<file path="src/rtl/cam_pkg.sv">
// Shared CAM definitions: sequencer FSM states and the default CAM depth.
// The CAM array reuses CAM_WIDTH, so the sequencer and the array agree on depth.
package cam_pkg;

  localparam int CAM_WIDTH = 128;

  typedef enum logic [0:0] {
    SEQ_IDLE = 1'b0,
    SEQ_SCAN = 1'b1
  } seq_state_e;

endpackage

</file>
<file path="src/rtl/cam_prio_enc.sv">
// Combinational priority encoder over a WIDTH-bit vector.
// PRIO_HIGH=1 reports the highest set index, PRIO_HIGH=0 the lowest.
// pos is 0 when no bit is set, and any flags whether a bit is set.
module cam_prio_enc #(
  parameter int WIDTH     = 128,
  parameter int PRIO_HIGH = 1,
  localparam int IDX_W    = $clog2(WIDTH)
) (
  input  logic [WIDTH-1:0] vec,
  output logic [IDX_W-1:0] pos,
  output logic             any
);

  // Scan in the direction that lets the winning bit be the last one written.
  always_comb begin
    pos = '0;
    any = 1'b0;
    if (PRIO_HIGH != 0) begin
      for (int i = 0; i < WIDTH; i++) begin
        if (vec[i]) begin
          pos = IDX_W'(i);
          any = 1'b1;
        end
      end
    end else begin
      for (int i = WIDTH - 1; i >= 0; i--) begin
        if (vec[i]) begin
          pos = IDX_W'(i);
          any = 1'b1;
        end
      end
    end
  end

endmodule

</file>
<file path="src/rtl/cam_match_sequencer.sv">
// Multi-match sequencer: registers a CAM match vector and streams the index
// of every set bit, one per cycle, in priority order over valid/ready.
// Optional feature: define MATCH_SEQ_COUNT_EN to add the match_count port,
// which holds the popcount of the last accepted vector.
module cam_match_sequencer
  import cam_pkg::*;
#(
  parameter int WIDTH     = CAM_WIDTH,
  parameter int PRIO_HIGH = 1,
  localparam int IDX_W    = $clog2(WIDTH)
) (
  input  logic             clk,
  input  logic             rst_n,
  input  logic             flush,
  input  logic [WIDTH-1:0] match_vec,
  input  logic             match_valid,
  output logic             match_ready,
  output logic [IDX_W-1:0] idx_out,
  output logic             idx_valid,
  input  logic             idx_ready,
  output logic             idx_last,
  output logic             no_match,
  output logic             busy
`ifdef MATCH_SEQ_COUNT_EN
  , output logic [IDX_W:0] match_count
`endif
);

  seq_state_e       state_q, state_d;
  logic [WIDTH-1:0] pending_q, pending_d;
  logic             no_match_q, no_match_d;
  logic [IDX_W-1:0] enc_pos;
  logic             enc_any;
  logic             one_hot;
  logic [WIDTH-1:0] clr_mask;
  logic             accept;
  logic             xfer;

`ifdef MATCH_SEQ_COUNT_EN
  logic [IDX_W:0]   count_q, count_d;

  function automatic logic [IDX_W:0] popcount(input logic [WIDTH-1:0] v);
    logic [IDX_W:0] c;
    c = '0;
    for (int i = 0; i < WIDTH; i++) begin
      c = c + {{IDX_W{1'b0}}, v[i]};
    end
    return c;
  endfunction
`endif

  cam_prio_enc #(
    .WIDTH     (WIDTH),
    .PRIO_HIGH (PRIO_HIGH)
  ) u_enc (
    .vec (pending_q),
    .pos (enc_pos),
    .any (enc_any)
  );

  // Exactly one pending bit left: clearing the lowest set bit leaves zero.
  assign one_hot  = enc_any && ((pending_q & (pending_q - WIDTH'(1))) == '0);
  assign clr_mask = WIDTH'(1) << enc_pos;
  assign accept   = match_valid && match_ready;
  assign xfer     = idx_valid && idx_ready;
  assign idx_out  = enc_pos;
  assign no_match = no_match_q;
`ifdef MATCH_SEQ_COUNT_EN
  assign match_count = count_q;
`endif

  // State and pending-vector registers with synchronous active-low reset.
  always_ff @(posedge clk) begin
    if (!rst_n) begin
      state_q    <= SEQ_IDLE;
      pending_q  <= '0;
      no_match_q <= 1'b0;
`ifdef MATCH_SEQ_COUNT_EN
      count_q    <= '0;
`endif
    end else begin
      state_q    <= state_d;
      pending_q  <= pending_d;
      no_match_q <= no_match_d;
`ifdef MATCH_SEQ_COUNT_EN
      count_q    <= count_d;
`endif
    end
  end

  // Next state: flush wins; a new vector overrides the drain of the last index.
  always_comb begin
    state_d    = state_q;
    pending_d  = pending_q;
    no_match_d = 1'b0;
`ifdef MATCH_SEQ_COUNT_EN
    count_d    = count_q;
`endif
    if (flush) begin
      state_d   = SEQ_IDLE;
      pending_d = '0;
`ifdef MATCH_SEQ_COUNT_EN
      count_d   = '0;
`endif
    end else begin
      if (xfer) begin
        pending_d = pending_q & ~clr_mask;
        if (idx_last) begin
          state_d = SEQ_IDLE;
        end
      end
      if (accept) begin
        pending_d  = match_vec;
        state_d    = (|match_vec) ? SEQ_SCAN : SEQ_IDLE;
        no_match_d = ~|match_vec;
`ifdef MATCH_SEQ_COUNT_EN
        count_d    = popcount(match_vec);
`endif
      end
    end
  end

  // Outputs: ready in IDLE or while the final index hands off, never in reset/flush.
  always_comb begin
    busy        = (state_q == SEQ_SCAN);
    idx_valid   = busy;
    idx_last    = busy && one_hot;
    match_ready = rst_n && !flush && (!busy || (idx_ready && idx_last));
  end

endmodule

</file>
<file path="config.mk">
export PLATFORM = asap7
export DESIGN_NAME = cam_match_sequencer
export DESIGN_NICKNAME = d
export VERILOG_FILES = /design/src/rtl/cam_pkg.sv /design/src/rtl/cam_prio_enc.sv /design/src/rtl/cam_match_sequencer.sv
export SDC_FILE = /design/constraint.sdc
export NUM_CORES = 1
export LEC_CHECK = 0
export ABC_AREA = 1
export BUFFER_PORTS_ARGS = -buffer_cell BUFx4_ASAP7_75t_R
export CAP_MARGIN = 20
export CELL_PAD_IN_SITES_DETAIL_PLACEMENT = 1
export CELL_PAD_IN_SITES_GLOBAL_PLACEMENT = 2
export CORE_UTILIZATION = 38
export CORNER = TC
export DETAILED_ROUTE_END_ITERATION = 6
export PLACE_DENSITY = 0.91
export SLEW_MARGIN = 20
export SYNTH_ARGS = -nofsm -noshare
export SYNTH_HDL_FRONTEND = slang
export SYNTH_SLANG_ARGS = --single-unit
</file>
<file path="constraint.sdc">
# times in ps, capacitances in fF
create_clock -name clk -period 1166 [get_ports clk]
set_clock_uncertainty 5 [all_clocks]
set_input_delay 58.3 -clock clk [delete_from_list [all_inputs] [get_ports clk]]
set_output_delay 58.3 -clock clk [all_outputs]
set_load 5 [all_outputs]
</file>
Yosys cells after proc, flatten, opt, wreduce, memory -nomap -nowiden

Cells that the tools add are included.

Bits in registers: 130
Output and inout bits: 12
Logic and storage cells: 289
Input port bits: 133

Bitwise logic cells: 5
Reductions and logical operators: 18
Shift operators: 1
Muxes and demuxes: 261
Add/sub/neg operators: 1

Operators with widths:

| cell                                                                    | count |
|---|---|
| 7-bit two-way mux                                                       | 64 |
| 128-bit bitwise AND                                                     | 2 |
| 128-bit two-way mux                                                     | 2 |
| 6-bit two-way mux                                                       | 32 |
| 1-bit two-way mux                                                       | 133 |
| 128-bit logical NOT                                                     | 1 |
| 128-bit NOT                                                             | 1 |
| 128-bit OR reduction                                                    | 1 |
| 1-bit by 7-bit left shift with 128-bit output (first input constant)    | 1 |
| 128-bit by 1-bit subtractor with 128-bit output (second input constant) | 1 |
| 5-bit two-way mux                                                       | 16 |
| 4-bit two-way mux                                                       | 8 |
| 3-bit two-way mux                                                       | 4 |
| 1-bit logical AND                                                       | 7 |
| 2-bit two-way mux                                                       | 2 |
| 2-bit nonzero test                                                      | 2 |
| 1-bit logical NOT                                                       | 3 |
| 3-bit OR reduction                                                      | 1 |
| 1-bit NOT                                                               | 2 |
| 2-bit AND reduction                                                     | 1 |
| 2-bit OR reduction                                                      | 1 |
| 1-bit logical OR                                                        | 1 |

Depth between registers and ports, before layout

Gate-level depths: netlist (run 1).

Word-level depth: 136
Mapped depth: 64
Mapped depth without buffers: 64

By module

Synthesis (run 1) repeated with hierarchy kept, for this count alone.

Cell total of the unflattened synthesis: 2,782
Area total of the unflattened synthesis: 278.551 µm²

Modules (own cells, without submodules):

| module              | area an instance (µm²) | times used | seq. area each (µm²) | cells an instance |
|---|---|---|---|---|
| cam_match_sequencer | 247.554                | 1          | 37.908               | 2,424 |
| cam_prio_enc        | 30.997                 | 1          | 0.000                | 358 |

Worst setup path after synthesis (run 1)

Ideal clock, no wire load.

Kind: reg2reg
From: reg pending_q[2]
To: reg pending_q[70]
Data required time: 1,140.2 ps
Data arrival time: 1,027.9 ps
Period minus slack after synthesis: 1,053.7 ps
Cell stages (with the launch flop): 65
Library setup time: 20.8 ps
Path buffers: 0
Setup slack: 112.3 ps
Cell sequence: DFFHQNx1 > INVx1 > OAI21x1 > AOI21x1 > OAI21x1 > AOI21x1 > OAI21x1 > AOI21x1 > OAI21x1 > AOI21x1 > OAI21x1 > AOI21x1 > OAI21x1 > AOI21x1 > OAI21x1 > AOI21x1 > OAI21x1 > AOI21x1 > (+29 left out) > AOI21x1 > OAI21x1 > AOI21x1 > OAI21x1 > AOI21x1 > OAI21x1 > AOI21x1 > OAI21x1 > AOI21x1 > OAI21x1 > AOI21x1 > OAI21x1 > AOI21x1 > OAI21x1 > NOR3x1 > NAND3x1 > NOR3x1 > OAI21x1

Elaborated cells between the ends (all ways): 267
Those cells by class: 1 x add/sub; 1 x shift; 254 x mux; 3 x bitwise; 8 x reduce/logical

RTL lines:

| element                                       | RTL line                   | RTL |
|---|---|---|
| from (decl)                                   | cam_match_sequencer.sv:30  | `logic [WIDTH-1:0] pending_q, pending_d;` |
| from (signal assigned)                        | cam_match_sequencer.sv:83  | `pending_q <= pending_d;` |
| 2-bit two-way mux (2 in a row)                | cam_prio_enc.sv:20         | `if (vec[i]) begin` |
| 3-bit two-way mux (4 in a row)                | cam_prio_enc.sv:20         |  |
| 4-bit two-way mux (8 in a row)                | cam_prio_enc.sv:20         |  |
| 5-bit two-way mux (16 in a row)               | cam_prio_enc.sv:20         |  |
| 6-bit two-way mux (32 in a row)               | cam_prio_enc.sv:20         |  |
| 7-bit two-way mux (64 in a row)               | cam_prio_enc.sv:20         |  |
| via idx_out[0]                                | cam_match_sequencer.sv:18  | `output logic [IDX_W-1:0] idx_out,` |
| 1-bit by 7-bit left shift with 128-bit output | cam_match_sequencer.sv:63  | `assign clr_mask = WIDTH'(1) << enc_pos;` |
| 128-bit NOT                                   | cam_match_sequencer.sv:107 | `pending_d = pending_q & ~clr_mask;` |
| 128-bit bitwise AND                           | cam_match_sequencer.sv:107 |  |
| 128-bit two-way mux                           | cam_match_sequencer.sv:106 | `if (xfer) begin` |
| 128-bit two-way mux                           | cam_match_sequencer.sv:112 | `if (accept) begin` |

The timed path passes the listed nets, and every way through them passes these cells. The select of a mux whose other input is x is not followed.
A chain may end at the register's enable or synchronous reset.

Worst setup path after layout (run 1)

From: reg pending_q[2]
To: reg pending_q[110]

Cells in the longest elaborated chain, start to end: 133
Elaborated cells between the ends (all ways): 267
Those cells by class: 1 x add/sub; 1 x shift; 254 x mux; 3 x bitwise; 8 x reduce/logical

RTL lines:

| element                                                          | RTL line                   | RTL |
|---|---|---|
| 1-bit two-way mux (126 in a row)                                 | cam_prio_enc.sv:20         |  |
| 1-bit logical AND                                                | cam_match_sequencer.sv:62  | `assign one_hot = enc_any && ((pending_q & (pending_q - WIDTH'(1))) == '0);` |
| 1-bit logical AND                                                | cam_match_sequencer.sv:127 | `idx_last = busy && one_hot;` |
| 1-bit logical AND                                                | cam_match_sequencer.sv:128 | `match_ready = rst_n && !flush && (!busy \|\| (idx_ready && idx_last));` |
| 1-bit logical OR                                                 | cam_match_sequencer.sv:128 |  |
| 1-bit logical AND                                                | cam_match_sequencer.sv:128 |  |
| 1-bit logical AND                                                | cam_match_sequencer.sv:64  | `assign accept = match_valid && match_ready;` |
| 128-bit two-way mux / 2-bit nonzero test (equally long branches) | -                          |  |

Parallel ways exist; a longest one is shown, timed or not. The select of a mux whose other input is x is not followed.

==> results of run 1 <==
==> what timing repair did <==
action | in CTS | in global routing
resized for setup | 0 | 26
hold endpoints to repair | 11 | 0
endpoints found under the setup margin | 1 | 122
hold buffers | 11 | 0
setup buffers | 2 | 27
pin swaps | 1 | 21
==> metrics by stage <==
step | hold WS, ps | utilization, % | setup TNS (ps) | worst slack (ps)
6_report | 3.443 | 44.68 | 0 | 17.35
3_3_place_gp | 73.87 | 41.38 | 0 | 21.11
2_1_floorplan | 60.81 | - | 0 | 112.3
3_5_place_dp | 74.39 | 41.38 | 0 | 10.48
4_1_cts | 0.5335 | 43.53 | 0 | 3.269
5_1_grt | 0.09810 | 44.68 | -493.4 | -17.97
==> metal layers <==
layer  routed length [um]  global-route usage (%)
M7                      3                       0
M6                      0                       0
M5                    243                   3.002
M4                    535                   3.227
M3                   2916                   25.89
M2                   2152                   27.59
==> cells in the final DEF (no fill, tap or decap), types with 4 or more instances in the layout <==
cell type,n
BUFx6f,22
OA211x2,27
AND4x1,10
NAND3x2,22
NAND3x1,10
INVx1,193
DFFHQNx1,129
BUFx3,33
NOR3x2,7
BUFx16f,16
INVx3,4
AND2x2,124
OA21x2,28
BUFx24,6
AOI21x1,174
NOR2x2,8
OR4x1,25
AO21x1,188
NOR3x1,19
NAND2x1,157
AND5x1,16
AND3x1,61
BUFx2,12
NOR2x1,122
AO221x1,4
BUFx4,144
OR5x1,20
OR3x1,35
OAI21x1,139
==> power by group through the flow <==
stage	logic, mW	registers, mW	clock network, mW
finish	0.208	0.141	0.219
global route	0.215	0.141	0.225
CTS	0.189	0.141	0.220
detailed placement	0.186	0.144	0
global placement	0.185	0.144	0
floorplan	0.150	0.143	0
==> worst max-delay path by stage <==
| stage | end | slack, ps | cells after the start | from |
|---|---|---|---|---|
| detailed placement | pending_q[82] | 10 | 64 | pending_q[2] |
| CTS | idx_out[1] | 3 | 35 | pending_q[4] |
| global placement | pending_q[18] | 21 | 64 | pending_q[2] |
| finish | pending_q[110] | 17 | 40 | pending_q[2] |
| floorplan | pending_q[70] | 112 | 64 | pending_q[2] |
| global route | pending_q[37] | -18 | 67 | pending_q[2] |
==> logic make-up after synthesis <==
family	share of synthesized area, %
simple gates	35.96
compound gates	33.80
buf+inv	8.975
flops	21.19
fa+ha+maj	0.07336
==> cell type report <==
| class | instances | area (sq um) | share of cell area, % |
|---|---|---|---|
| multi-input cells | 1205 | 126.4 | 60.50 |
| flip-flops and latches | 130 | 37.92 | 18.15 |
| repair buffers | 211 | 22.03 | 10.54 |
| inverters | 199 | 8.938 | 4.277 |
| clock buffers | 24 | 7.771 | 3.719 |
| well taps | 160 | 4.666 | 2.233 |
| clock inverters | 8 | 1.210 | 0.5791 |
==> worst register-to-register path, delay by kind of cell, from the launching register on <==
kind	cells	stage delay (ps)
AO/OA/AOI/OAI	27	747
buffers and inverters	4	112
flip-flops	1	58
AND/OR/NAND/NOR	9	214
==> sequential cells by signal (all words and copies together) (netlist names) <==
register and cells:
no_match 1, pending_q 128, busy 1
==> synthesized netlist by cell type, types with 16 or more instances <==
| library cell | count | area, sq um |
|---|---|---|
| AND5x1 | 16 | 1.866 |
| BUFx2 | 85 | 6.197 |
| OR3x1 | 35 | 3.062 |
| NOR3x1 | 22 | 3.528 |
| AND2x2 | 124 | 10.85 |
| NAND2x1 | 157 | 13.73 |
| DFFHQNx1 | 130 | 37.91 |
| AO21x1 | 188 | 16.45 |
| INVx1 | 195 | 8.529 |
| OR5x1 | 20 | 2.333 |
| OA211x2 | 27 | 3.149 |
| OR4x1 | 25 | 2.552 |
| NAND3x2 | 16 | 4.666 |
| AOI21x1 | 174 | 20.30 |
| OA21x2 | 28 | 2.858 |
| AND3x1 | 61 | 5.336 |
| NOR2x1 | 128 | 11.20 |
| NAND3x1 | 16 | 2.566 |
| OAI21x1 | 139 | 16.21 |
==> impl_metrics.ini, run 1 <==
[worst_setup_path]
timing.rr.start = pending_q[2]
path_common_cell = OA211x2
startpoint_type = flip-flop
crit_family = compound AO/OA/AOI/OAI gates
max_stage_delay_ps = 58
cp_max_fo = 4
crit_slowest_cell = DFFHQNx1
rrSetupSlack_ps = 17
cp_num_buf_inv = 4
ff2ff_path_depth = 40
critPathKind = flip-flop to flip-flop
rr_endpoint = pending_q[110]
cp-end-kind = flip-flop
required_ps = 1231
crit_arrival_ps = 1214

[timing]
fin_crit_sh_pct = 98.51
rsz0062_at_grt = true
tightest_slew_ps = 288.8
setup_violations = 0
hold_viol_final = 0
fin_crit_ps = 1149
final_max_slew_viol_count = 0
relSlewSlack_pct = 9.748
max_freq_mhz = 870.6

[synth]
syn_area_per_cell_sq_um = 0.1098
synth_cell_types = 35
synth_area_sq_um = 178.9
synthArstFlopShare_pct = 0
synth_seq_area_share_pct = 21.19
synth_nets = 1762
synth_ff_type = DFFHQNx1
ys_warn_count = 1
ys_ff_latch = 130
syn_inst = 1629

[placed_design]
dp_hpwl_um = 4625
port_buffers = 144
globalplace.congestion = 0.6557
placed_cell_area_sq_um = 193.6
dpl.cell_count = 1864

[floorplan]
dieArea_sq_um = 561.5
fp.dieH_um = 23.70
ios = 145
core_sq_um = 467.7
rows = 80
start_util_pct = 38.24
fp.dieW_um = 23.70

[detailed_routing]
post_drt_wl_per_cell_um = 3.021
drtAntennaViolNets = 0
dr_total_vias = 15370
drtIter0Drc = 321
drt-total-wl_um = 5851
drc = 0
post_drt_via_cell_ratio = 7.935
dr.pass1.iters = 4

[global_routing]
grt_max_degree = 72
grt.overflow.total = 0
track_usage_pct = 12.33
grt_pass1_vias = 14306
grt_pass1_wl_um = 8475

[power]
clockPowerShare_pct = 38.6
leakage_nw = 206.6
seqPwrFrac_pct = 24.8
pwr-share-comb_pct = 36.6
total_power_mw = 0.5682
p_sw_mw = 0.2023
p_sw_share_pct = 35.59
p_int_mw = 0.3658
powerDensity_nw_per_um2 = 2719
ir_worst_vdd_mv = 1.583

[cells_and_area]
num_antenna_cells = 0
fin_cells = 1937
fin_area_sq_um = 209.0
final_nets = 1897
fill_cells = 3135
synthToLayoutAreaGrowth_pct = 16.83
post_route_cells_drive_above_1_share_pct = 26.34

[clock_network]
clock_latency_ps = 84
cts_sinks = 130
htree_levels = 4
cts_buffers = 17
cts_tree = built
clkTransAtPathRegs_ps = 13
cts_buffer_depth = 2
root_buffer = BUFx8

[outcome]
outcome = completed

[min_path]
hp-class = primary input to flip-flop
min_from = match_vec[35]
worstHoldEndpoint = pending_q[35]
worst_hold_path.num_cells = 3

[flow_run]
max_cap_viol_count = 0
(Power assumes the default switching activity.)
==> inputs of run 2 (changes only) <==
Settings changed: GPL_TIMING_DRIVEN set to 0, HOLD_SLACK_MARGIN set to 6.0.
==> run 2 against run 1 <==
  * Total power rose by 1.3%
  * First-iteration DRC count is 13% lower
  * Sequential power about the same
  * Final cell count grew 6.7%
  * Clock-buffer cell count up 3
  * Largest cell class unchanged
  * Largest power group unchanged
==> impl_metrics.ini, run 2 (synthesis gave the netlist of run 1 again) <==
[outcome]
outcome = completed

[clock_network]
cts_tree = built
clkTransAtPathRegs_ps = 14
clock_latency_ps = 83
root_buffer = BUFx8
htree_levels = 4
cts_buffers = 17
cts_sinks = 130
cts_buffer_depth = 2

[global_routing]
grt.overflow.total = 0
grt_pass1_vias = 14869
grt_max_degree = 17
grt_pass1_wl_um = 8726
track_usage_pct = 12.78

[worst_setup_path]
crit_arrival_ps = 1088
path_common_cell = OA211x2
max_stage_delay_ps = 68
critPathKind = flip-flop to primary output
crit_slowest_cell = DFFHQNx1
cp-end-kind = primary output
startpoint_type = flip-flop
cp_max_fo = 5
cp_num_buf_inv = 3
required_ps = 1103
crit_family = compound AO/OA/AOI/OAI gates

[detailed_routing]
highest_layer = M5
dr_total_vias = 15910
drtIter0Drc = 278
m2Wirelength_um = 2186
drc = 0
dr.pass1.iters = 4
drt-total-wl_um = 6038
post_drt_wl_per_cell_um = 2.923
drtAntennaViolNets = 0
route.m4.wl_um = 583
wl_m3_um = 3051
post_drt_via_cell_ratio = 7.701

[cells_and_area]
layout_commonest_cell = INVx1
largest_reg_flops = 128
synthToLayoutAreaGrowth_pct = 21.50
fin_cells = 2066
num_antenna_cells = 0
final_util_pct = 46.46
fin_area_sq_um = 217.3
most-common-layout-cells = 195 x INVx1, 188 x AO21x1, 174 x AOI21x1, 159 x BUFx2, 157 x NAND2x1
top_register = pending_q
final_nets = 2026
post_route_cells_drive_above_1_share_pct = 31.58

[timing]
max_freq_mhz = 868.5
tightest_slew_ps = 125.5
holdWs_ps = 8.503
fin_crit_ps = 1151
fin_crit_sh_pct = 98.75
final_max_slew_viol_count = 0
relSlewSlack_pct = 60.77
setup_violations = 0
rsz0062_at_grt = true
hold_viol_final = 0

[placed_design]
placed_cell_area_sq_um = 198.1
dp_hpwl_um = 4895
port_buffers = 143
dpl.cell_count = 1932
globalplace.congestion = 0.6615

[power]
ir_worst_vdd_mv = 1.571
p_sw_mw = 0.2031
total_power_mw = 0.5756
leakage_nw = 215.3
p_sw_share_pct = 35.29
pwr-share-comb_pct = 37.2
clockPowerShare_pct = 38.6
seqPwrFrac_pct = 24.3
p_int_mw = 0.3722
powerDensity_nw_per_um2 = 2649

[min_path]
hp-class = primary input to flip-flop

[floorplan]
start_util_pct = 38.24
rows = 80
ios = 145
dieArea_sq_um = 561.5
core_sq_um = 467.7
fp.dieH_um = 23.70
fp.dieW_um = 23.70

[flow_run]
max_cap_viol_count = 0
[run 2: changes by cell type in the layout (fill, tap and decap cells not counted), moves of 3 or more]
cell     before  now
NOR2x2        8   14
NOR2x1      122  116
NAND3x2      22   25
BUFx3        33   26
NAND3x1      10    7
BUFx2        12  159
BUFx4f        0    3
BUFx6f       22   12
[run 2: through the flow]
step,setup WS [ps],setup TNS (ps)
after detailed placement,-2.516,-4.503
final,14.59,0
after CTS,-8.038,-31.27
after floorplan,112.3,0
after global routing,-27.78,-1232
after global placement,10.06,0
[run 2: final cells by class]
class / count / area, sq um
multi-input combinational: 1205 / 126.9
buffer: 95 / 7.173
clock buffer: 27 / 8.209
fill: 3255 / 250.4
inverter: 199 / 8.879
clock inverter: 5 / 0.4520
sequential: 130 / 37.92
tap: 160 / 4.666
timing repair buffer: 245 / 23.09
[run 2: final timing paths]
kind                                     from            end  slack, ps  cells past startpoint
worst max-delay path             pending_q[3]     idx_out[1]         15                     35
worst min-delay path            match_vec[67]  pending_q[67]          9                      3
worst max register to register   pending_q[5]  pending_q[86]         18                     64
worst min register to register  pending_q[67]  pending_q[67]         73                      2
[run 2: power by group through the flow]
stage / logic [mW] / registers (mW) / clock network (mW)
floorplan: 0.150 / 0.143 / 0
global placement: 0.191 / 0.143 / 0
detailed placement: 0.192 / 0.143 / 0
CTS: 0.198 / 0.140 / 0.223
global route: 0.221 / 0.140 / 0.227
finish: 0.214 / 0.140 / 0.222
[run 2: repair_timing]
action                                  4_1_cts  5_1_grt
resized for setup                             0       28
pin swaps                                     1       71
hold buffers                                 70        3
endpoints found under the hold margin        70        3
endpoints found under the setup margin       11       91
setup buffers                                 2       27
cloned                                        0        0
[run 2: per-layer routing]
metal | global-route usage, % | vias up
M5 | 3.288 | 0
M7 | 0 | -
M1 | - | 6050
M6 | 0 | 0
M4 | 3.882 | 166
M2 | 27.82 | 8810
M3 | 26.95 | 884
[run 2: worst min-delay path, delay by kind of cell]
family / cells / cell delay, ps
buffers and inverters: 1 / 25
AO/OA/AOI/OAI: 1 / 9
AND/OR/NAND/NOR: 1 / 15
